$ cat config.mk
export PLATFORM = asap7
export DESIGN_NAME = stream_computer
export DESIGN_NICKNAME = d
export VERILOG_FILES = /design/src/rtl/stream_computer_pkg.sv /design/src/rtl/stream_computer_reg_memory.sv /design/src/rtl/stream_computer.sv
export SDC_FILE = /design/constraint.sdc
export NUM_CORES = 1
export LEC_CHECK = 0
export CAP_MARGIN = 20
export CORE_ASPECT_RATIO = 1.4
export CORE_MARGIN = 1
export CORE_UTILIZATION = 50
export CORNER = TC
export CTS_CLUSTER_DIAMETER = 40
export DETAILED_ROUTE_END_ITERATION = 6
export DONT_BUFFER_PORTS = 1
export HOLD_SLACK_MARGIN = 15.0
export PLACE_DENSITY = 0.75
export RECOVER_POWER = 50
export SKIP_LAST_GASP = 1
export SLEW_MARGIN = 5
export SYNTH_ARGS = -nofsm -noshare
export SYNTH_HDL_FRONTEND = slang
export SYNTH_SLANG_ARGS = --single-unit
$ cat constraint.sdc
# times in ps, capacitances in fF
create_clock -name Clock -period 1285 [get_ports Clock]
set_clock_uncertainty 15 [all_clocks]
set_input_delay 0 -clock Clock [delete_from_list [all_inputs] [get_ports Clock]]
set_output_delay 0 -clock Clock [all_outputs]
set_load 2 [all_outputs]
$ cat src/rtl/stream_computer_pkg.sv
// Shared types and opcode field layout for the stream_computer core.
// Opcode layout (MSB..LSB): {op[2:0], dst[M-1:0], srcA[M-1:0], srcB[M-1:0], imm[N-1:0]}.
package stream_computer_pkg;

  typedef enum logic [2:0] {
    OP_NOP   = 3'd0,
    OP_LOADI = 3'd1,
    OP_ADD   = 3'd2,
    OP_SUB   = 3'd3,
    OP_AND   = 3'd4,
    OP_OR    = 3'd5,
    OP_XOR   = 3'd6,
    OP_SHL   = 3'd7
  } op_e;

  typedef enum logic [2:0] {
    S_IDLE = 3'd0,
    S_RD_A = 3'd1,
    S_RD_B = 3'd2,
    S_EXEC = 3'd3,
    S_WR   = 3'd4
  } state_e;

  function automatic int op_width(input int n, input int m);
    return 3 + 3 * m + n;
  endfunction

  function automatic int imm_lsb(input int n, input int m);
    return 0 * (n + m);
  endfunction

  function automatic int srcb_lsb(input int n, input int m);
    return n + 0 * m;
  endfunction

  function automatic int srca_lsb(input int n, input int m);
    return n + m;
  endfunction

  function automatic int dst_lsb(input int n, input int m);
    return n + 2 * m;
  endfunction

  function automatic int op_lsb(input int n, input int m);
    return n + 3 * m;
  endfunction

endpackage

$ cat src/rtl/stream_computer_reg_memory.sv
// Register memory for stream_computer: COUNT = 2**M words of N bits,
// asynchronous clear, one synchronous read port, one write port and one
// combinational peek port for debug.
module reg_memory
  import stream_computer_pkg::*;
#(
  parameter int N = 8,
  parameter int M = 2
) (
  input  logic         clk_i,
  input  logic         rst_ni,
  input  logic [M-1:0] rd_addr_i,
  output logic [N-1:0] rd_data_o,
  input  logic         we_i,
  input  logic [M-1:0] wr_addr_i,
  input  logic [N-1:0] wr_data_i,
  input  logic [M-1:0] peek_addr_i,
  output logic [N-1:0] peek_data_o
);

  localparam int COUNT = 2 ** M;

  logic [N-1:0] mem_q [COUNT];
  logic [N-1:0] rd_data_q;

  // Storage array: cleared on reset, written on the write strobe.
  always_ff @(posedge clk_i or negedge rst_ni) begin
    if (!rst_ni) begin
      for (int i = 0; i < COUNT; i++) begin
        mem_q[i] <= '0;
      end
    end else if (we_i) begin
      mem_q[wr_addr_i] <= wr_data_i;
    end
  end

  // Synchronous read port: data appears the cycle after the address.
  always_ff @(posedge clk_i or negedge rst_ni) begin
    if (!rst_ni) begin
      rd_data_q <= '0;
    end else begin
      rd_data_q <= mem_q[rd_addr_i];
    end
  end

  assign rd_data_o   = rd_data_q;
  assign peek_data_o = mem_q[peek_addr_i];

endmodule

$ cat src/rtl/stream_computer.sv
// stream_computer: opcode stream executor with a single-port register memory.
// Each opcode runs IDLE -> RD_A -> RD_B -> EXEC -> WR (LOADI jumps IDLE -> WR,
// NOP and illegal ops retire directly from IDLE).
// Build option: define COMPUTER_SHIFT_EN to enable op 7 (SHL); otherwise op 7
// is treated as illegal and no shifter is built.
module stream_computer
  import stream_computer_pkg::*;
#(
  parameter  int N    = 8,
  parameter  int M    = 2,
  localparam int OP_W = 3 + 3 * M + N
) (
  input  logic            Clock,
  input  logic            ResetN,
  input  logic            OpValid,
  output logic            OpReady,
  input  logic [OP_W-1:0] OpCode,
  output logic            Done,
  output logic            Error,
  output logic [N-1:0]    Result,
  output logic            Zero,
  output logic            Carry,
  input  logic [M-1:0]    PeekAddr,
  output logic [N-1:0]    PeekData
);

  localparam int OP_LSB   = op_lsb(N, M);
  localparam int DST_LSB  = dst_lsb(N, M);
  localparam int SRCA_LSB = srca_lsb(N, M);
  localparam int SRCB_LSB = srcb_lsb(N, M);
  localparam int IMM_LSB  = imm_lsb(N, M);

  state_e       state_q, state_d;
  logic         done_q, done_d;
  logic         error_q, error_d;
  logic [N-1:0] result_q, result_d;
  logic         zero_q, zero_d;
  logic         carry_q, carry_d;
  logic         accept;

  op_e          op_in;
  op_e          op_q;
  logic [M-1:0] dst_q, srca_q, srcb_q;
  logic [N-1:0] imm_q;
  logic [N-1:0] a_q, b_q;

  logic [M-1:0] rd_addr;
  logic [N-1:0] rd_data;
  logic         we;
  logic [N-1:0] wr_data;
  logic [N-1:0] alu_res;
  logic         alu_carry;
  logic [N:0]   sum;

  assign op_in   = op_e'(OpCode[OP_LSB +: 3]);
  assign OpReady = (state_q == S_IDLE);

  // Control state: FSM, retire pulses and visible flags.
  always_ff @(posedge Clock or negedge ResetN) begin
    if (!ResetN) begin
      state_q  <= S_IDLE;
      done_q   <= 1'b0;
      error_q  <= 1'b0;
      result_q <= '0;
      zero_q   <= 1'b1;
      carry_q  <= 1'b0;
    end else begin
      state_q  <= state_d;
      done_q   <= done_d;
      error_q  <= error_d;
      result_q <= result_d;
      zero_q   <= zero_d;
      carry_q  <= carry_d;
    end
  end

  // Next-state decode; NOP and illegal ops retire straight from IDLE.
  always_comb begin
    state_d = state_q;
    done_d  = 1'b0;
    error_d = 1'b0;
    accept  = 1'b0;
    case (state_q)
      S_IDLE: begin
        if (OpValid) begin
          accept = 1'b1;
          case (op_in)
            OP_NOP:   done_d  = 1'b1;
            OP_LOADI: state_d = S_WR;
            OP_ADD, OP_SUB, OP_AND, OP_OR, OP_XOR: state_d = S_RD_A;
`ifdef COMPUTER_SHIFT_EN
            OP_SHL:   state_d = S_RD_A;
`endif
            default: begin
              done_d  = 1'b1;
              error_d = 1'b1;
            end
          endcase
        end
      end
      S_RD_A: state_d = S_RD_B;
      S_RD_B: state_d = S_EXEC;
      S_EXEC: state_d = S_WR;
      S_WR: begin
        state_d = S_IDLE;
        done_d  = 1'b1;
      end
      default: state_d = S_IDLE;
    endcase
  end

  // ---- accept stage: latch opcode fields; operand capture stages follow ----
  // Opcode fields and operands are pure data and need no reset.
  always_ff @(posedge Clock) begin
    if (accept) begin
      op_q   <= op_in;
      dst_q  <= OpCode[DST_LSB +: M];
      srca_q <= OpCode[SRCA_LSB +: M];
      srcb_q <= OpCode[SRCB_LSB +: M];
      imm_q  <= OpCode[IMM_LSB +: N];
    end
    if (state_q == S_RD_B) begin
      a_q <= rd_data;
    end
    if (state_q == S_EXEC) begin
      b_q <= rd_data;
    end
  end

  // RD_A reads srcA; RD_B reads srcB while srcA data is being captured.
  assign rd_addr = (state_q == S_RD_B) ? srcb_q : srca_q;

  // ---- write stage: ALU result from captured operands ----
  // ALU evaluated in WR from the captured A and B operands.
  always_comb begin
    alu_res   = '0;
    alu_carry = 1'b0;
    sum       = '0;
    case (op_q)
      OP_ADD: begin
        sum       = {1'b0, a_q} + {1'b0, b_q};
        alu_res   = sum[N-1:0];
        alu_carry = sum[N];
      end
      OP_SUB: begin
        alu_res   = a_q - b_q;
        alu_carry = (a_q < b_q);
      end
      OP_AND: alu_res = a_q & b_q;
      OP_OR:  alu_res = a_q | b_q;
      OP_XOR: alu_res = a_q ^ b_q;
`ifdef COMPUTER_SHIFT_EN
      OP_SHL: begin : shl_blk
        logic [N-1:0]   shamt;
        logic [2*N-1:0] wide;
        shamt     = b_q % N'(N);
        // Bit N of the widened shift is the last bit pushed out of the word.
        wide      = {{N{1'b0}}, a_q} << shamt;
        alu_res   = wide[N-1:0];
        alu_carry = wide[N];
      end
`endif
      default: ;
    endcase
  end

  // Memory write and flag update happen together at the end of WR.
  always_comb begin
    we       = (state_q == S_WR);
    wr_data  = (op_q == OP_LOADI) ? imm_q : alu_res;
    result_d = result_q;
    zero_d   = zero_q;
    carry_d  = carry_q;
    if (we) begin
      result_d = wr_data;
      zero_d   = (wr_data == '0);
      carry_d  = (op_q == OP_LOADI) ? 1'b0 : alu_carry;
    end
  end

  reg_memory #(
    .N (N),
    .M (M)
  ) u_mem (
    .clk_i       (Clock),
    .rst_ni      (ResetN),
    .rd_addr_i   (rd_addr),
    .rd_data_o   (rd_data),
    .we_i        (we),
    .wr_addr_i   (dst_q),
    .wr_data_i   (wr_data),
    .peek_addr_i (PeekAddr),
    .peek_data_o (PeekData)
  );

  assign Done   = done_q;
  assign Error  = error_q;
  assign Result = result_q;
  assign Zero   = zero_q;
  assign Carry  = carry_q;

endmodule

---- Word level (Yosys, flattened, before mapping) ----
Index checks and enable logic that the tools add are counted.
word-level totals
  register bits after elaboration ......... 88
  latch bits .............................. 0
  memory bits (writable) .................. 0
  bits in read-only memories .............. 0
  input bits .............................. 22
  output and inout bits ................... 21
  logic and storage cells ................. 82
  memories ................................ 0
operators by class
  add/subtract/negate cells ............... 2
  $mul .................................... 0
  div/mod/pow operators ................... 0
  magnitude comparators ................... 5
  eq/ne operators ......................... 18
  shifts and indexed selects .............. 0
  muxes and demuxes ....................... 25
  bitwise logic cells ..................... 6
  reductions and logical operators ........ 8
operator list
  kind                number
  $mux 8              6
  $pmux 8 s5          1
  $bmux 8 s2          2
  $bwmux 32           1
  $eq 3x3->1 const B  7
  $eq 3x2->1 const B  6
  $demux 8 s2         1
  $pmux 3 s4          1
  $add 8x8->9         1
  $eq 3x1->1 const B  3
  $ge 3x3->1 const B  3
  $not 2->3           3
  $and 8x8->8         1
  $logic_not 8->1     1
  $lt 8x8->1          1
  $mux 1              8
  $or 8x8->8          1
  $sub 8x8->8         1
  $xor 8x8->8         1
  $reduce_or 7->1     1
  $logic_not 3->1     2
  $pmux 3 s2          1
  $reduce_or 6->1     1
  $reduce_or 5->1     1
  other kinds (8)     9

---- Depth between registers and ports, before layout ----
Gate-level depths: netlist of run 1.
  depth in word-level cells ............... 6
  gate-level depth with buffers ........... 13
  depth with buffers taken out ............ 13

---- Modules after synthesis ----
A second synthesis of run 1 with hierarchy kept.
second synthesis, totals
  cell total of the unflattened synthesis .. 602
  area total of the unflattened synthesis .. 77.464 µm²
by module, submodules not included
  module           instances  cells each  area each (µm²)  seq. area each (µm²)
  stream_computer  1          352         44.702           15.309
  reg_memory       1          250         32.761           15.163

---- Least setup slack after synthesis of run 1 ----
OpenSTA, ideal clock, no wires.
  path type ............................... reg-to-reg
  start point ............................. register b_q[1]
  end point ............................... register zero_q (netlist: Zero)
  library setup time ...................... 22.1 ps
  arrival time ............................ 426.9 ps
  data required time ...................... 1247.9 ps
  slack ................................... 820.9 ps
  stages on the path, launching flop included .. 13
  path through ............................ DFFHQNx1 > INVx1 > FAx1 > MAJx2 > OA21x2 > MAJx2 > MAJx2 > FAx1 > XNOR2x2 > AO222x2 > INVx1 > AND4x1 > AO32x1
between the ends
  cells in the longest elaborated chain, start to end .. 4
ends and longest elaborated chain
  element                              line                    source
  from (decl)                          stream_computer.sv:45   logic [N-1:0] a_q, b_q;
  from (signal assigned)               stream_computer.sv:126  b_q <= rd_data;
  $sub 8x8->8 (tied with other cells)  stream_computer.sv:146  alu_res = a_q - b_q;
  $pmux 8 s5 (*)                       stream_computer.sv:139  case (op_q)
  $mux 8 (*)                           stream_computer.sv:170  wr_data = (op_q == OP_LOADI) ? imm_q : alu_res;
  $logic_not 8->1 (*)                  stream_computer.sv:176  zero_d = (wr_data == '0);
  to (signal assigned)                 stream_computer.sv:72   zero_q <= zero_d;
  to (decl)                            stream_computer.sv:37   logic zero_q, zero_d;
Mark *: on every way between the ends. The rest lies on a longest branch, timed or not.
A chain may end at the register's enable or synchronous reset.

---- Worst setup path in the final report of run 1 ----
Ends and elaborated chain as after synthesis.

==> results of run 1 <==
==> per-stage QoR <==
step,worst slack (ps),area [sq um],util,instances
after floorplan,821,77.3,-,621
after global placement,803,77.7,0.526,692
after detailed placement,797,77.7,0.526,692
after CTS,794,88.8,0.602,834
after global routing,771,88.8,0.602,834
final,784,88.8,0.602,834
==> routing by layer <==
layer / vias up / wire (um) / GRT usage
M1: 2153 / - / -
M2: 3191 / 526 / 0.207
M7: - / 0 / 0
M5: 2 / 106 / 0.0432
M4: 85 / 184 / 0.0231
M6: 0 / 0 / 0
M3: 496 / 977 / 0.251
==> cells by family after synthesis <==
kind of cell,share of synthesized area
AOI/OAI and AO/OA,0.252
and+or+nand+nor,0.202
buffers and inverters,0.0719
DFF,0.406
adders and majority gates,0.0371
xor gates and xnor gates,0.0299
other,0.000583
==> registers in the layout (all words and copies together) (netlist names), 3 cells and up <==
register,cells
imm_q,8
Result,8
b_q,8
op_q,3
u_mem.mem_q,32
a_q,8
u_mem.rd_data_o,8
state_q,3
==> cell usage in the layout (no fill, tap or decap), types with 2 or more instances in the layout <==
master / n
OAI21x1_ASAP7_75t_R: 4
OR3x1_ASAP7_75t_R: 14
AO22x1_ASAP7_75t_R: 4
INVx2_ASAP7_75t_R: 2
AND2x2_ASAP7_75t_R: 15
OR4x1_ASAP7_75t_R: 5
MAJx2_ASAP7_75t_R: 15
NAND2x1_ASAP7_75t_R: 83
OA22x2_ASAP7_75t_R: 2
AND3x1_ASAP7_75t_R: 10
TIEHIx1_ASAP7_75t_R: 55
DFFASRHQNx1_ASAP7_75t_R: 55
NOR2x1_ASAP7_75t_R: 35
OA211x2_ASAP7_75t_R: 19
AO32x1_ASAP7_75t_R: 5
AOI21x1_ASAP7_75t_R: 9
AOI211x1_ASAP7_75t_R: 2
OR2x2_ASAP7_75t_R: 4
AND4x1_ASAP7_75t_R: 2
FAx1_ASAP7_75t_R: 4
AO221x1_ASAP7_75t_R: 5
AO21x1_ASAP7_75t_R: 58
BUFx2_ASAP7_75t_R: 128
XNOR2x2_ASAP7_75t_R: 8
INVx1_ASAP7_75t_R: 59
XOR2x2_ASAP7_75t_R: 6
DFFHQNx1_ASAP7_75t_R: 33
OA21x2_ASAP7_75t_R: 65
BUFx4_ASAP7_75t_R: 9
==> final timing paths <==
path / startpoint / slack [ps] / to / cells after the start
worst min register to register: Result[1] / 46 / Result[1] / 1
worst max register to register: b_q[1] / 784 / Zero / 12
max in group asynchronous: ResetN / 1120 / u_mem.mem_q[20] / 8
worst max-delay path: b_q[1] / 784 / Zero / 12
min in group Clock: OpCode[4] / 22 / imm_q[4] / 7
worst min-delay path: ResetN / 20 / Zero / 8
==> cell type report <==
| cell class | instances | area, sq um | area share |
|---|---|---|---|
| tap | 106 | 3.09 | 0.0348 |
| inverter | 60 | 2.65 | 0.0299 |
| multi-input combinational | 383 | 39.1 | 0.440 |
| clock buffer | 14 | 1.82 | 0.0205 |
| clock inverter | 2 | 0.117 | 0.00131 |
| timing repair buffer | 126 | 9.19 | 0.103 |
| tie | 55 | 2.41 | 0.0271 |
| sequential | 88 | 30.5 | 0.343 |
==> power groups by stage <==
stage | Sequential [mW] | Clock (mW) | Combinational (mW)
2_1_floorplan | 0.184 | 0 | 0.321
3_5_place_dp | 0.203 | 0 | 0.331
3_3_place_gp | 0.202 | 0 | 0.327
4_1_cts | 0.200 | 0.0542 | 0.366
5_1_grt | 0.204 | 0.0566 | 0.387
6_report | 0.201 | 0.0548 | 0.372
==> worst min-delay path, delay by kind of cell <==
kind	cells	cell delay, ps
buffers and inverters	8	130
==> impl_results.html, run 1 <==
<table>
<tr><th>Metric</th><th>Value</th></tr>
<tr><th colspan="2">STA</th></tr>
<tr><td>Relative slew slack</td><td>0.224</td></tr>
<tr><td>Unrepaired setup endpoints after global routing</td><td>false</td></tr>
<tr><td>Setup violations, final</td><td>0</td></tr>
<tr><td>Max Freq</td><td>2000 MHz</td></tr>
<tr><td>Least-Margin Pin Slew</td><td>248 ps</td></tr>
<tr><td>Final worst path period need</td><td>~500 ps</td></tr>
<tr><td>Final hold violation count</td><td>0</td></tr>
<tr><td>Tightest hold margin</td><td>about 20 ps</td></tr>
<tr><td>Total Negative Setup Slacks</td><td>0 ps</td></tr>
<tr><td>Final number of max-transition violations</td><td>0</td></tr>
<tr><td>Final cycle utilization of the critical path</td><td>0.390</td></tr>
<tr><th colspan="2">Yosys</th></tr>
<tr><td>Mean cell area of the mapped netlist</td><td>0.132 sq um</td></tr>
<tr><td>Part of the Yosys area used for sequential elements</td><td>0.406</td></tr>
<tr><td>Leading post-synthesis cells by instance count</td><td>83 x NAND2x1_ASAP7_75t_R, 65 x OA21x2_ASAP7_75t_R, 58 x AO21x1_ASAP7_75t_R, 58 x INVx1_ASAP7_75t_R, 55 x DFFASRHQNx1_ASAP7_75t_R</td></tr>
<tr><td>Cells after synthesis</td><td>approximately 570</td></tr>
<tr><td>Synth warn</td><td>1</td></tr>
<tr><td>Area of the mapped netlist</td><td>approximately 75 sq um</td></tr>
<tr><td>Post-synthesis cell type with the largest combined area</td><td>DFFASRHQNx1_ASAP7_75t_R</td></tr>
<tr><td>Dominant cells by area after synthesis</td><td>DFFASRHQNx1_ASAP7_75t_R 28%, DFFHQNx1_ASAP7_75t_R 13%, NAND2x1_ASAP7_75t_R 9.7%, OA21x2_ASAP7_75t_R 8.8%, AO21x1_ASAP7_75t_R 6.8%</td></tr>
<tr><td>Fraction of synthesis flops using an asynchronous set or reset pin</td><td>0.625</td></tr>
<tr><td>Number of unique standard cell types used by synthesis</td><td>39</td></tr>
<tr><td>Number of flip-flops and latches in the synthesized netlist</td><td>88</td></tr>
<tr><td>Dominant synthesized flop cell</td><td>DFFASRHQNx1_ASAP7_75t_R</td></tr>
<tr><td>Most frequently used cell type in the post-synthesis netlist</td><td>NAND2x1_ASAP7_75t_R</td></tr>
<tr><td>Synth top area share</td><td>0.278</td></tr>
<tr><th colspan="2">CTS</th></tr>
<tr><td>Clock buffers created by TritonCTS</td><td>9</td></tr>
<tr><td>Hold-fix buffers at CTS</td><td>126</td></tr>
<tr><td>CTS tree</td><td>done</td></tr>
<tr><td>Later-pin clock latency in the skew report</td><td>between 60 and 70 ps</td></tr>
<tr><td>Clock slew at the register clock pins of the worst setup and hold paths</td><td>around 28 ps</td></tr>
<tr><td>CTS Buffer Depth</td><td>2</td></tr>
<tr><td>Post-CTS Resized</td><td>0</td></tr>
<tr><td>Sink Count</td><td>between 80 and 90</td></tr>
<tr><td>Root buffer selected by CTS</td><td>BUFx4_ASAP7_75t_R</td></tr>
<tr><td>Count of H-tree levels built during CTS</td><td>3</td></tr>
<tr><td>Post-CTS Setup Repair Bufs</td><td>0</td></tr>
<tr><th colspan="2">Layout</th></tr>
<tr><td>Layout overhead on the synthesized area</td><td>18.5%</td></tr>
<tr><td>Filler cell count in the final layout</td><td>a little over 700</td></tr>
<tr><td>Antenna diodes</td><td>0</td></tr>
<tr><td>Share of cells above drive strength 1</td><td>0.387</td></tr>
<tr><td>Number of nets in the final layout</td><td>roughly 750</td></tr>
<tr><th colspan="2">Setup path</th></tr>
<tr><td>Max stage delay cell, worst path</td><td>DFFHQNx1_ASAP7_75t_R</td></tr>
<tr><td>Worst Path Max Fanout</td><td>6</td></tr>
<tr><td>Ordered cell list for the critical path</td><td>INVx1 -&gt; FAx1 -&gt; MAJx2 -&gt; OA21x2 -&gt; MAJx2 -&gt; MAJx2 -&gt; FAx1 -&gt; OA33x2 -&gt; NAND3x1 -&gt; AO21x1 -&gt; AOI211x1 -&gt; AO32x1</td></tr>
<tr><td>Cell seen most often among critical-path stages</td><td>MAJx2_ASAP7_75t_R</td></tr>
<tr><td>Capturing element type of the critical path</td><td>flop</td></tr>
<tr><td>Data arrival at the endpoint of the critical path</td><td>~550 ps</td></tr>
<tr><td>Category of the critical setup timing path</td><td>flop to flop</td></tr>
<tr><td>Type of element launching the critical path</td><td>flop</td></tr>
<tr><td>Cell family with the largest share of critical-path delay</td><td>adder cells</td></tr>
<tr><td>Number of buffers and inverters on the critical path</td><td>1</td></tr>
<tr><td>Delay of the slowest critical-path stage</td><td>around 72 ps</td></tr>
<tr><td>Required time of the critical path</td><td>about 1300 ps</td></tr>
<tr><th colspan="2">Routing</th></tr>
<tr><td>Detailed Route Iter0 Violations</td><td>153</td></tr>
<tr><td>Ratio of routed vias to standard cells</td><td>7.11</td></tr>
<tr><td>Number of detailed-route iterations in the first pass</td><td>5</td></tr>
<tr><td>Drc violations</td><td>0</td></tr>
<tr><td>Drt total wl</td><td>1800 um</td></tr>
<tr><td>Vias</td><td>between 5,000 and 6,000</td></tr>
<tr><td>Routed length per instance</td><td>2.15 um</td></tr>
<tr><td>Routed Antenna Nets</td><td>0</td></tr>
<tr><th colspan="2">Floorplan</th></tr>
<tr><td>Die span in y</td><td>16.5 um</td></tr>
<tr><td>Initial cell density of the core</td><td>0.508</td></tr>
<tr><td>Full die area</td><td>204 sq um</td></tr>
<tr><td>Rows</td><td>53</td></tr>
<tr><td>Die outline width</td><td>~12 um</td></tr>
<tr><td>Ports</td><td>43</td></tr>
<tr><td>Core region area</td><td>~150 sq um</td></tr>
<tr><th colspan="2">Pwr</th></tr>
<tr><td>Total power consumption of the routed design</td><td>roughly 630 uW</td></tr>
<tr><td>Sequential Power Share</td><td>0.321</td></tr>
<tr><td>Cell leakage power</td><td>approximately 60 nW</td></tr>
<tr><td>Power per cell area</td><td>7070 nW/um^2</td></tr>
<tr><td>Share of power burned in the clock network</td><td>0.087</td></tr>
<tr><td>Switching part of the total</td><td>0.411</td></tr>
<tr><td>Combinational fraction of design power</td><td>0.592</td></tr>
<tr><td>Power Internal</td><td>370 uW</td></tr>
<tr><td>Net switching power</td><td>between 200 and 300 uW</td></tr>
<tr><td>Maximum ir drop on the vdd rail</td><td>between 0.002 and 0.0025 V</td></tr>
<tr><th colspan="2">Place</th></tr>
<tr><td>Final weighted congestion in routability-driven placement</td><td>0.591</td></tr>
<tr><td>Count of buffers inserted at the top-level ports</td><td>0</td></tr>
<tr><td>Detailed-placement wirelength estimate</td><td>~1100 um</td></tr>
<tr><th colspan="2">Global routing</th></tr>
<tr><td>Overall track demand over capacity in global routing</td><td>0.109</td></tr>
<tr><td>Global-route wire length before repair</td><td>~2800 um</td></tr>
<tr><td>Global route total overflow</td><td>0</td></tr>
<tr><td>Number of global-route vias before repair</td><td>~5,600</td></tr>
<tr><td>Pin count of the biggest net entering global routing</td><td>55</td></tr>
<tr><th colspan="2">Worst hold path</th></tr>
<tr><td>HP Class</td><td>input pin to asynchronous set/reset pin</td></tr>
<tr><th colspan="2">Flow run</th></tr>
<tr><td>Reported max-cap violation count</td><td>0</td></tr>
<tr><th colspan="2">Outcome</th></tr>
<tr><td>Run status</td><td>completed</td></tr>
</table>
(Power assumes the default switching activity.)
==> run 2: changes to the inputs <==
==> constraint.sdc (replaced) <==
# times in ps, capacitances in fF
create_clock -name Clock -period 500 [get_ports Clock]
set_clock_uncertainty 15 [all_clocks]
set_input_delay 0 -clock Clock [delete_from_list [all_inputs] [get_ports Clock]]
set_output_delay 0 -clock Clock [all_outputs]
set_load 2 [all_outputs]
==> impl_results.html, run 2 (same netlist as run 1, synthesis figures left out) <==
<table>
<tr><th>Metric</th><th>Value</th></tr>
<tr><th colspan="2">Outcome</th></tr>
<tr><td>Run status</td><td>completed</td></tr>
<tr><th colspan="2">Setup path</th></tr>
<tr><td>Capturing element type of the critical path</td><td>flop</td></tr>
<tr><td>Setup slack, reg-to-reg</td><td>between 15 and 20 ps</td></tr>
<tr><td>Category of the critical setup timing path</td><td>flop to flop</td></tr>
<tr><td>Max stage delay cell, worst path</td><td>DFFHQNx1_ASAP7_75t_R</td></tr>
<tr><td>Delay of the slowest critical-path stage</td><td>between 50 and 60 ps</td></tr>
<tr><td>Worst Path Max Fanout</td><td>6</td></tr>
<tr><td>Cell seen most often among critical-path stages</td><td>MAJx2_ASAP7_75t_R</td></tr>
<tr><td>Data arrival at the endpoint of the critical path</td><td>~530 ps</td></tr>
<tr><td>Type of element launching the critical path</td><td>flop</td></tr>
<tr><td>Ordered cell list for the critical path</td><td>INVx1 -&gt; FAx1 -&gt; MAJx2 -&gt; OA21x2 -&gt; MAJx2 -&gt; MAJx2 -&gt; FAx1 -&gt; OA33x2 -&gt; NAND3x1 -&gt; AO21x1 -&gt; AOI211x1 -&gt; AO32x1</td></tr>
<tr><td>Number of buffers and inverters on the critical path</td><td>1</td></tr>
<tr><td>Cell family with the largest share of critical-path delay</td><td>adder cells</td></tr>
<tr><td>Required time of the critical path</td><td>approximately 550 ps</td></tr>
<tr><th colspan="2">Layout</th></tr>
<tr><td>Most used cells in the layout excluding fill and tap cells</td><td>128 x BUFx2_ASAP7_75t_R, 83 x NAND2x1_ASAP7_75t_R, 65 x OA21x2_ASAP7_75t_R</td></tr>
<tr><td>Share of cells above drive strength 1</td><td>0.398</td></tr>
<tr><td>Commonest non-fill, non-tap cell in the layout</td><td>BUFx2_ASAP7_75t_R</td></tr>
<tr><td>Number of flip-flops under the largest register name</td><td>32</td></tr>
<tr><td>Layout overhead on the synthesized area</td><td>19.9%</td></tr>
<tr><td>Number of nets in the final layout</td><td>760</td></tr>
<tr><td>Antenna diodes</td><td>0</td></tr>
<tr><td>Final cell count without fillers</td><td>around 850</td></tr>
<tr><td>Register with the most flip-flops</td><td>u_mem.mem_q</td></tr>
<tr><th colspan="2">Worst hold path</th></tr>
<tr><td>HP Class</td><td>input pin to flop</td></tr>
<tr><th colspan="2">Pwr</th></tr>
<tr><td>Combinational fraction of design power</td><td>0.611</td></tr>
<tr><td>Power Internal</td><td>~960 uW</td></tr>
<tr><td>Net switching power</td><td>673 uW</td></tr>
<tr><td>Share of power burned in the clock network</td><td>0.091</td></tr>
<tr><td>Sequential Power Share</td><td>0.297</td></tr>
<tr><td>Switching part of the total</td><td>0.411</td></tr>
<tr><td>Cell leakage power</td><td>approximately 62 nW</td></tr>
<tr><td>Power per cell area</td><td>approximately 18,000 nW/um^2</td></tr>
<tr><td>Maximum ir drop on the vdd rail</td><td>approximately 0.0052 V</td></tr>
<tr><th colspan="2">CTS</th></tr>
<tr><td>CTS tree</td><td>done</td></tr>
<tr><td>CTS Buffer Depth</td><td>2</td></tr>
<tr><td>Count of H-tree levels built during CTS</td><td>3</td></tr>
<tr><td>Root buffer selected by CTS</td><td>BUFx4_ASAP7_75t_R</td></tr>
<tr><td>Clock buffers created by TritonCTS</td><td>9</td></tr>
<tr><td>Post-CTS Resized</td><td>0</td></tr>
<tr><td>Sink Count</td><td>88</td></tr>
<tr><td>Clock slew at the register clock pins of the worst setup and hold paths</td><td>32 ps</td></tr>
<tr><td>Later-pin clock latency in the skew report</td><td>around 67 ps</td></tr>
<tr><td>Post-CTS Setup Repair Bufs</td><td>0</td></tr>
<tr><th colspan="2">Place</th></tr>
<tr><td>Count of buffers inserted at the top-level ports</td><td>0</td></tr>
<tr><td>Detailed-placement wirelength estimate</td><td>around 1100 um</td></tr>
<tr><td>Final weighted congestion in routability-driven placement</td><td>roughly 0.58</td></tr>
<tr><td>Number of instances in the placed design</td><td>702</td></tr>
<tr><th colspan="2">STA</th></tr>
<tr><td>Final number of max-transition violations</td><td>0</td></tr>
<tr><td>Unrepaired setup endpoints after global routing</td><td>false</td></tr>
<tr><td>Relative slew slack</td><td>0.140</td></tr>
<tr><td>Setup violations, final</td><td>0</td></tr>
<tr><td>Max Freq</td><td>~2100 MHz</td></tr>
<tr><td>Final cycle utilization of the critical path</td><td>0.961</td></tr>
<tr><td>Final hold violation count</td><td>0</td></tr>
<tr><td>Final worst path period need</td><td>between 400 and 500 ps</td></tr>
<tr><td>Least-Margin Pin Slew</td><td>about 280 ps</td></tr>
<tr><td>Total Negative Setup Slacks</td><td>0 ps</td></tr>
<tr><th colspan="2">Routing</th></tr>
<tr><td>Detailed Route Iter0 Violations</td><td>200</td></tr>
<tr><td>WL M2</td><td>a little over 500 um</td></tr>
<tr><td>Routed Antenna Nets</td><td>0</td></tr>
<tr><td>Length of routed M3 wiring</td><td>1010 um</td></tr>
<tr><td>Routed length on M4</td><td>slightly below 200 um</td></tr>
<tr><td>Drc violations</td><td>0</td></tr>
<tr><td>Ratio of routed vias to standard cells</td><td>~7.0</td></tr>
<tr><td>Drt total wl</td><td>between 1500 and 2000 um</td></tr>
<tr><td>Routed length per instance</td><td>between 2 and 2.5 um</td></tr>
<tr><td>Number of detailed-route iterations in the first pass</td><td>4</td></tr>
<tr><td>Vias</td><td>between 5,000 and 6,000</td></tr>
<tr><th colspan="2">Flow run</th></tr>
<tr><td>Reported max-cap violation count</td><td>0</td></tr>
<tr><th colspan="2">Global routing</th></tr>
<tr><td>Overall track demand over capacity in global routing</td><td>0.109</td></tr>
<tr><td>Number of global-route vias before repair</td><td>between 5,000 and 6,000</td></tr>
<tr><td>Global route total overflow</td><td>0</td></tr>
<tr><td>Pin count of the biggest net entering global routing</td><td>55</td></tr>
<tr><td>Global-route wire length before repair</td><td>approximately 2800 um</td></tr>
<tr><th colspan="2">Floorplan</th></tr>
<tr><td>Initial cell density of the core</td><td>0.508</td></tr>
<tr><td>Full die area</td><td>204 sq um</td></tr>
<tr><td>Rows</td><td>53</td></tr>
<tr><td>Ports</td><td>between 40 and 50</td></tr>
<tr><td>Die span in y</td><td>~16 um</td></tr>
<tr><td>Core region area</td><td>148 sq um</td></tr>
<tr><td>Die outline width</td><td>12.3 um</td></tr>
</table>
==> run 2: timing repair <==
action                     4_1_cts  5_1_grt
hold endpoints to repair        84        0
setup endpoints to repair        0        0
hold buffers                   127        0
==> run 2: final cells by class <==
class / count / area (sq um)
Fill cell: 698 / 57.7
Tie cell: 55 / 2.41
Multi-Input combinational cell: 383 / 39.1
Clock buffer: 12 / 1.74
Inverter: 60 / 2.65
Sequential cell: 88 / 30.5
Clock inverter: 4 / 0.379
Timing Repair Buffer: 137 / 10.1
Tap cell: 106 / 3.09
==> run 2: power groups by stage <==
stage / Clock, mW / Combinational (mW) / Sequential, mW
CTS: 0.149 / 0.982 / 0.485
floorplan: 0 / 0.825 / 0.472
finish: 0.149 / 1.00 / 0.487
detailed placement: 0 / 0.893 / 0.492
global placement: 0 / 0.884 / 0.490
global route: 0.155 / 1.04 / 0.493
==> run 2: path summary, 6_finish.rpt <==
path / start / endpoint / cells after the start
min in group asynchronous: ResetN / Zero / 9
worst max-delay path: b_q[1] / Zero / 12
max in group asynchronous: ResetN / u_mem.mem_q[27] / 9
worst min-delay path: OpCode[2] / imm_q[2] / 7
worst min register to register: Result[1] / Result[1] / 1
worst max register to register: b_q[1] / Zero / 12
==> run 2: per-layer routing <==
metal	global-route usage	share of wire	up-vias
M6	0	0	0
M4	0.0245	0.11	68
M1	-	-	2175
M5	0.0371	0.044	0
M3	0.256	0.56	472
M2	0.208	0.28	3217
M7	0	0	-
==> run 2: per-stage QoR <==
step	utilization	hold WS (ps)	total power [mW]	area, sq um	setup slack [ps]
floorplan	-	-41.7	1.30	77.3	35.9
global placement	0.532	-35.1	1.37	78.6	40.8
detailed placement	0.532	-35.3	1.38	78.6	31.9
CTS	0.609	18.9	1.62	89.9	27.5
global route	0.609	17.7	1.69	89.9	6.33
finish	0.609	19.9	1.64	89.9	19.6
==> run 2: worst register-to-register path: stages (launching register included) <==
cell	delay [ps]
DFFHQNx1_ASAP7_75t_R	59
INVx1_ASAP7_75t_R	33
FAx1_ASAP7_75t_R	42
MAJx2_ASAP7_75t_R	38
OA21x2_ASAP7_75t_R	27
MAJx2_ASAP7_75t_R	30
MAJx2_ASAP7_75t_R	30
FAx1_ASAP7_75t_R	54
OA33x2_ASAP7_75t_R	46
NAND3x1_ASAP7_75t_R	16
AO21x1_ASAP7_75t_R	35
AOI211x1_ASAP7_75t_R	17
AO32x1_ASAP7_75t_R	35
==> run 3: changes to the inputs <==
--- a/config.mk
+++ b/config.mk
@@ -7,14 +7,14 @@
 export LEC_CHECK = 0
 export CAP_MARGIN = 20
 export CORE_ASPECT_RATIO = 1.4
-export CORE_MARGIN = 1
+export CORE_MARGIN = 0.5
 export CORE_UTILIZATION = 50
 export CORNER = TC
 export CTS_CLUSTER_DIAMETER = 40
 export DETAILED_ROUTE_END_ITERATION = 6
 export DONT_BUFFER_PORTS = 1
 export HOLD_SLACK_MARGIN = 15.0
-export PLACE_DENSITY = 0.75
+export PLACE_DENSITY = 0.73
 export RECOVER_POWER = 50
 export SKIP_LAST_GASP = 1
 export SLEW_MARGIN = 5
==> impl_results.html, run 3 (same netlist as run 1, synthesis figures left out) <==
<table>
<tr><th>Metric</th><th>Value</th></tr>
<tr><th colspan="2">Place</th></tr>
<tr><td>Final weighted congestion in routability-driven placement</td><td>between 0.6 and 0.7</td></tr>
<tr><td>Count of buffers inserted at the top-level ports</td><td>0</td></tr>
<tr><td>Detailed-placement wirelength estimate</td><td>about 1100 um</td></tr>
<tr><th colspan="2">Routing</th></tr>
<tr><td>Detailed Route Iter0 Violations</td><td>between 150 and 200</td></tr>
<tr><td>Ratio of routed vias to standard cells</td><td>6.89</td></tr>
<tr><td>Routed length per instance</td><td>2.08 um</td></tr>
<tr><td>Drt total wl</td><td>roughly 1800 um</td></tr>
<tr><td>Routed Antenna Nets</td><td>0</td></tr>
<tr><td>Length of routed M3 wiring</td><td>between 900 and 1000 um</td></tr>
<tr><td>Routed length on M4</td><td>163 um</td></tr>
<tr><td>WL M2</td><td>a little over 500 um</td></tr>
<tr><td>Number of detailed-route iterations in the first pass</td><td>6</td></tr>
<tr><td>Drc violations</td><td>0</td></tr>
<tr><td>Vias</td><td>5,809</td></tr>
<tr><th colspan="2">Layout</th></tr>
<tr><td>Commonest non-fill, non-tap cell in the layout</td><td>BUFx2_ASAP7_75t_R</td></tr>
<tr><td>Antenna diodes</td><td>0</td></tr>
<tr><td>Number of flip-flops under the largest register name</td><td>32</td></tr>
<tr><td>Filler cell count in the final layout</td><td>a little over 700</td></tr>
<tr><td>Register with the most flip-flops</td><td>u_mem.mem_q</td></tr>
<tr><td>Share of cells above drive strength 1</td><td>0.396</td></tr>
<tr><td>Most used cells in the layout excluding fill and tap cells</td><td>127 x BUFx2_ASAP7_75t_R, 83 x NAND2x1_ASAP7_75t_R, 65 x OA21x2_ASAP7_75t_R</td></tr>
<tr><td>Layout overhead on the synthesized area</td><td>20.1%</td></tr>
<tr><td>Number of nets in the final layout</td><td>around 760</td></tr>
<tr><td>Fin util</td><td>0.614</td></tr>
<tr><th colspan="2">Setup path</th></tr>
<tr><td>Type of element launching the critical path</td><td>flop</td></tr>
<tr><td>Crit path launch</td><td>b_q[0]</td></tr>
<tr><td>Capturing element type of the critical path</td><td>flop</td></tr>
<tr><td>Category of the critical setup timing path</td><td>flop to flop</td></tr>
<tr><td>Worst Path Max Fanout</td><td>6</td></tr>
<tr><td>Startpoint of the most critical register-to-register path</td><td>b_q[0]</td></tr>
<tr><td>Required time of the critical path</td><td>~550 ps</td></tr>
<tr><td>Data arrival at the endpoint of the critical path</td><td>between 500 and 600 ps</td></tr>
<tr><th colspan="2">CTS</th></tr>
<tr><td>Sink Count</td><td>just under 90</td></tr>
<tr><td>CTS Buffer Depth</td><td>2</td></tr>
<tr><td>Clock slew at the register clock pins of the worst setup and hold paths</td><td>between 30 and 40 ps</td></tr>
<tr><td>Later-pin clock latency in the skew report</td><td>67 ps</td></tr>
<tr><td>CTS tree</td><td>done</td></tr>
<tr><td>Root buffer selected by CTS</td><td>BUFx4_ASAP7_75t_R</td></tr>
<tr><td>Clock buffers created by TritonCTS</td><td>9</td></tr>
<tr><td>Count of H-tree levels built during CTS</td><td>3</td></tr>
<tr><td>Post-CTS Resized</td><td>0</td></tr>
<tr><th colspan="2">Global routing</th></tr>
<tr><td>Pin count of the biggest net entering global routing</td><td>55</td></tr>
<tr><td>Number of global-route vias before repair</td><td>~5,500</td></tr>
<tr><td>Routing usage on M2</td><td>0.248</td></tr>
<tr><td>Overall track demand over capacity in global routing</td><td>0.126</td></tr>
<tr><td>Global routing usage on M4</td><td>0.0228</td></tr>
<tr><td>Global-route track usage on M3</td><td>0.293</td></tr>
<tr><td>Layer carrying the most global-route usage</td><td>M3</td></tr>
<tr><td>Global route total overflow</td><td>0</td></tr>
<tr><td>Global-route wire length before repair</td><td>approximately 2800 um</td></tr>
<tr><th colspan="2">Flow run</th></tr>
<tr><td>Reported max-cap violation count</td><td>0</td></tr>
<tr><th colspan="2">STA</th></tr>
<tr><td>Tightest hold margin</td><td>19.7 ps</td></tr>
<tr><td>Setup violations, final</td><td>0</td></tr>
<tr><td>Least-Margin Pin Slew</td><td>approximately 240 ps</td></tr>
<tr><td>Final hold violation count</td><td>0</td></tr>
<tr><td>Final worst path period need</td><td>between 400 and 500 ps</td></tr>
<tr><td>Total Negative Setup Slacks</td><td>0 ps</td></tr>
<tr><td>Final cycle utilization of the critical path</td><td>0.977</td></tr>
<tr><td>Unrepaired setup endpoints after global routing</td><td>false</td></tr>
<tr><td>Final number of max-transition violations</td><td>0</td></tr>
<tr><td>Max Freq</td><td>between 2000 and 2500 MHz</td></tr>
<tr><td>Relative slew slack</td><td>0.249</td></tr>
<tr><th colspan="2">Floorplan</th></tr>
<tr><td>Full die area</td><td>around 180 sq um</td></tr>
<tr><td>Die span in y</td><td>~15 um</td></tr>
<tr><td>Die outline width</td><td>roughly 11 um</td></tr>
<tr><td>Rows</td><td>53</td></tr>
<tr><td>Core region area</td><td>around 150 sq um</td></tr>
<tr><td>Ports</td><td>43</td></tr>
<tr><td>Initial cell density of the core</td><td>0.511</td></tr>
<tr><th colspan="2">Pwr</th></tr>
<tr><td>Power per cell area</td><td>approximately 18,000 nW/um^2</td></tr>
<tr><td>Total power consumption of the routed design</td><td>roughly 1.7 mW</td></tr>
<tr><td>Maximum ir drop on the vdd rail</td><td>0.00529 V</td></tr>
<tr><td>Cell leakage power</td><td>around 62 nW</td></tr>
<tr><th colspan="2">Worst hold path</th></tr>
<tr><td>HP Class</td><td>input pin to flop</td></tr>
<tr><td>Hold Crit Start</td><td>OpCode[2]</td></tr>
<tr><th colspan="2">Outcome</th></tr>
<tr><td>Run status</td><td>completed</td></tr>
</table>
==> run 3: cell types whose count changed in the layout (fill, tap and decap cells not counted), sizes merged <==
cell,before,now
BUF,149,148
INV,64,63
==> run 3: routing by layer <==
metal,part of all wire,up-vias
M1,-,2171
M4,0.093,71
M7,0,-
M3,0.57,388
M2,0.29,3179
M6,0,0
M5,0.041,0
==> run 3: report_power, final <==
group	internal [mW]	switching [mW]
Combinational	0.516	0.483
Sequential	0.374	0.115
Clock	0.0878	0.0775
==> run 3: worst max-delay path: stages, from the launching register on <==
cell	delay (ps)
DFFHQNx1_ASAP7_75t_R	59
INVx1_ASAP7_75t_R	22
AND2x2_ASAP7_75t_R	26
FAx1_ASAP7_75t_R	26
MAJx2_ASAP7_75t_R	37
OA21x2_ASAP7_75t_R	27
MAJx2_ASAP7_75t_R	29
MAJx2_ASAP7_75t_R	30
FAx1_ASAP7_75t_R	55
OA33x2_ASAP7_75t_R	46
NAND3x1_ASAP7_75t_R	16
AO21x1_ASAP7_75t_R	35
AOI211x1_ASAP7_75t_R	21
AO32x1_ASAP7_75t_R	37
==> run 3: cell type report <==
| type | count | area (sq um) | area share |
|---|---|---|---|
| tie cells | 55 | 2.41 | 0.0267 |
| repair buffers | 135 | 9.96 | 0.111 |
| clock buffers | 13 | 2.11 | 0.0235 |
| clock inverters | 3 | 0.306 | 0.00340 |
| flip-flops and latches | 88 | 30.5 | 0.338 |
| inverters | 60 | 2.65 | 0.0295 |
| well taps | 106 | 3.09 | 0.0343 |
| multi-input cells | 383 | 39.1 | 0.434 |
==> run 3: worst paths after layout <==
path	to	slack [ps]	cells after the start
max	Zero	12	13
min	imm_q[2]	20	7
min in group asynchronous	Zero	29	9
max in group asynchronous	u_mem.mem_q[24]	330	9
min reg2reg	Result[1]	44	1
max reg2reg	Zero	12	13
==> run 3: timing repair <==
item	in CTS	in global routing
hold buffers	126	0
endpoints found under the hold margin	84	0
setup buffers	0	0
endpoints found under the setup margin	0	0
==> run 3: through the flow <==
stage | cell area (sq um) | setup slack [ps] | cells
3_5_place_dp | 78.5 | 26.4 | 701
6_report | 90.1 | 11.6 | 843
4_1_cts | 90.1 | 19.8 | 843
3_3_place_gp | 78.5 | 37.7 | 701
5_1_grt | 90.1 | 2.91 | 843
2_1_floorplan | 77.3 | 35.9 | 621
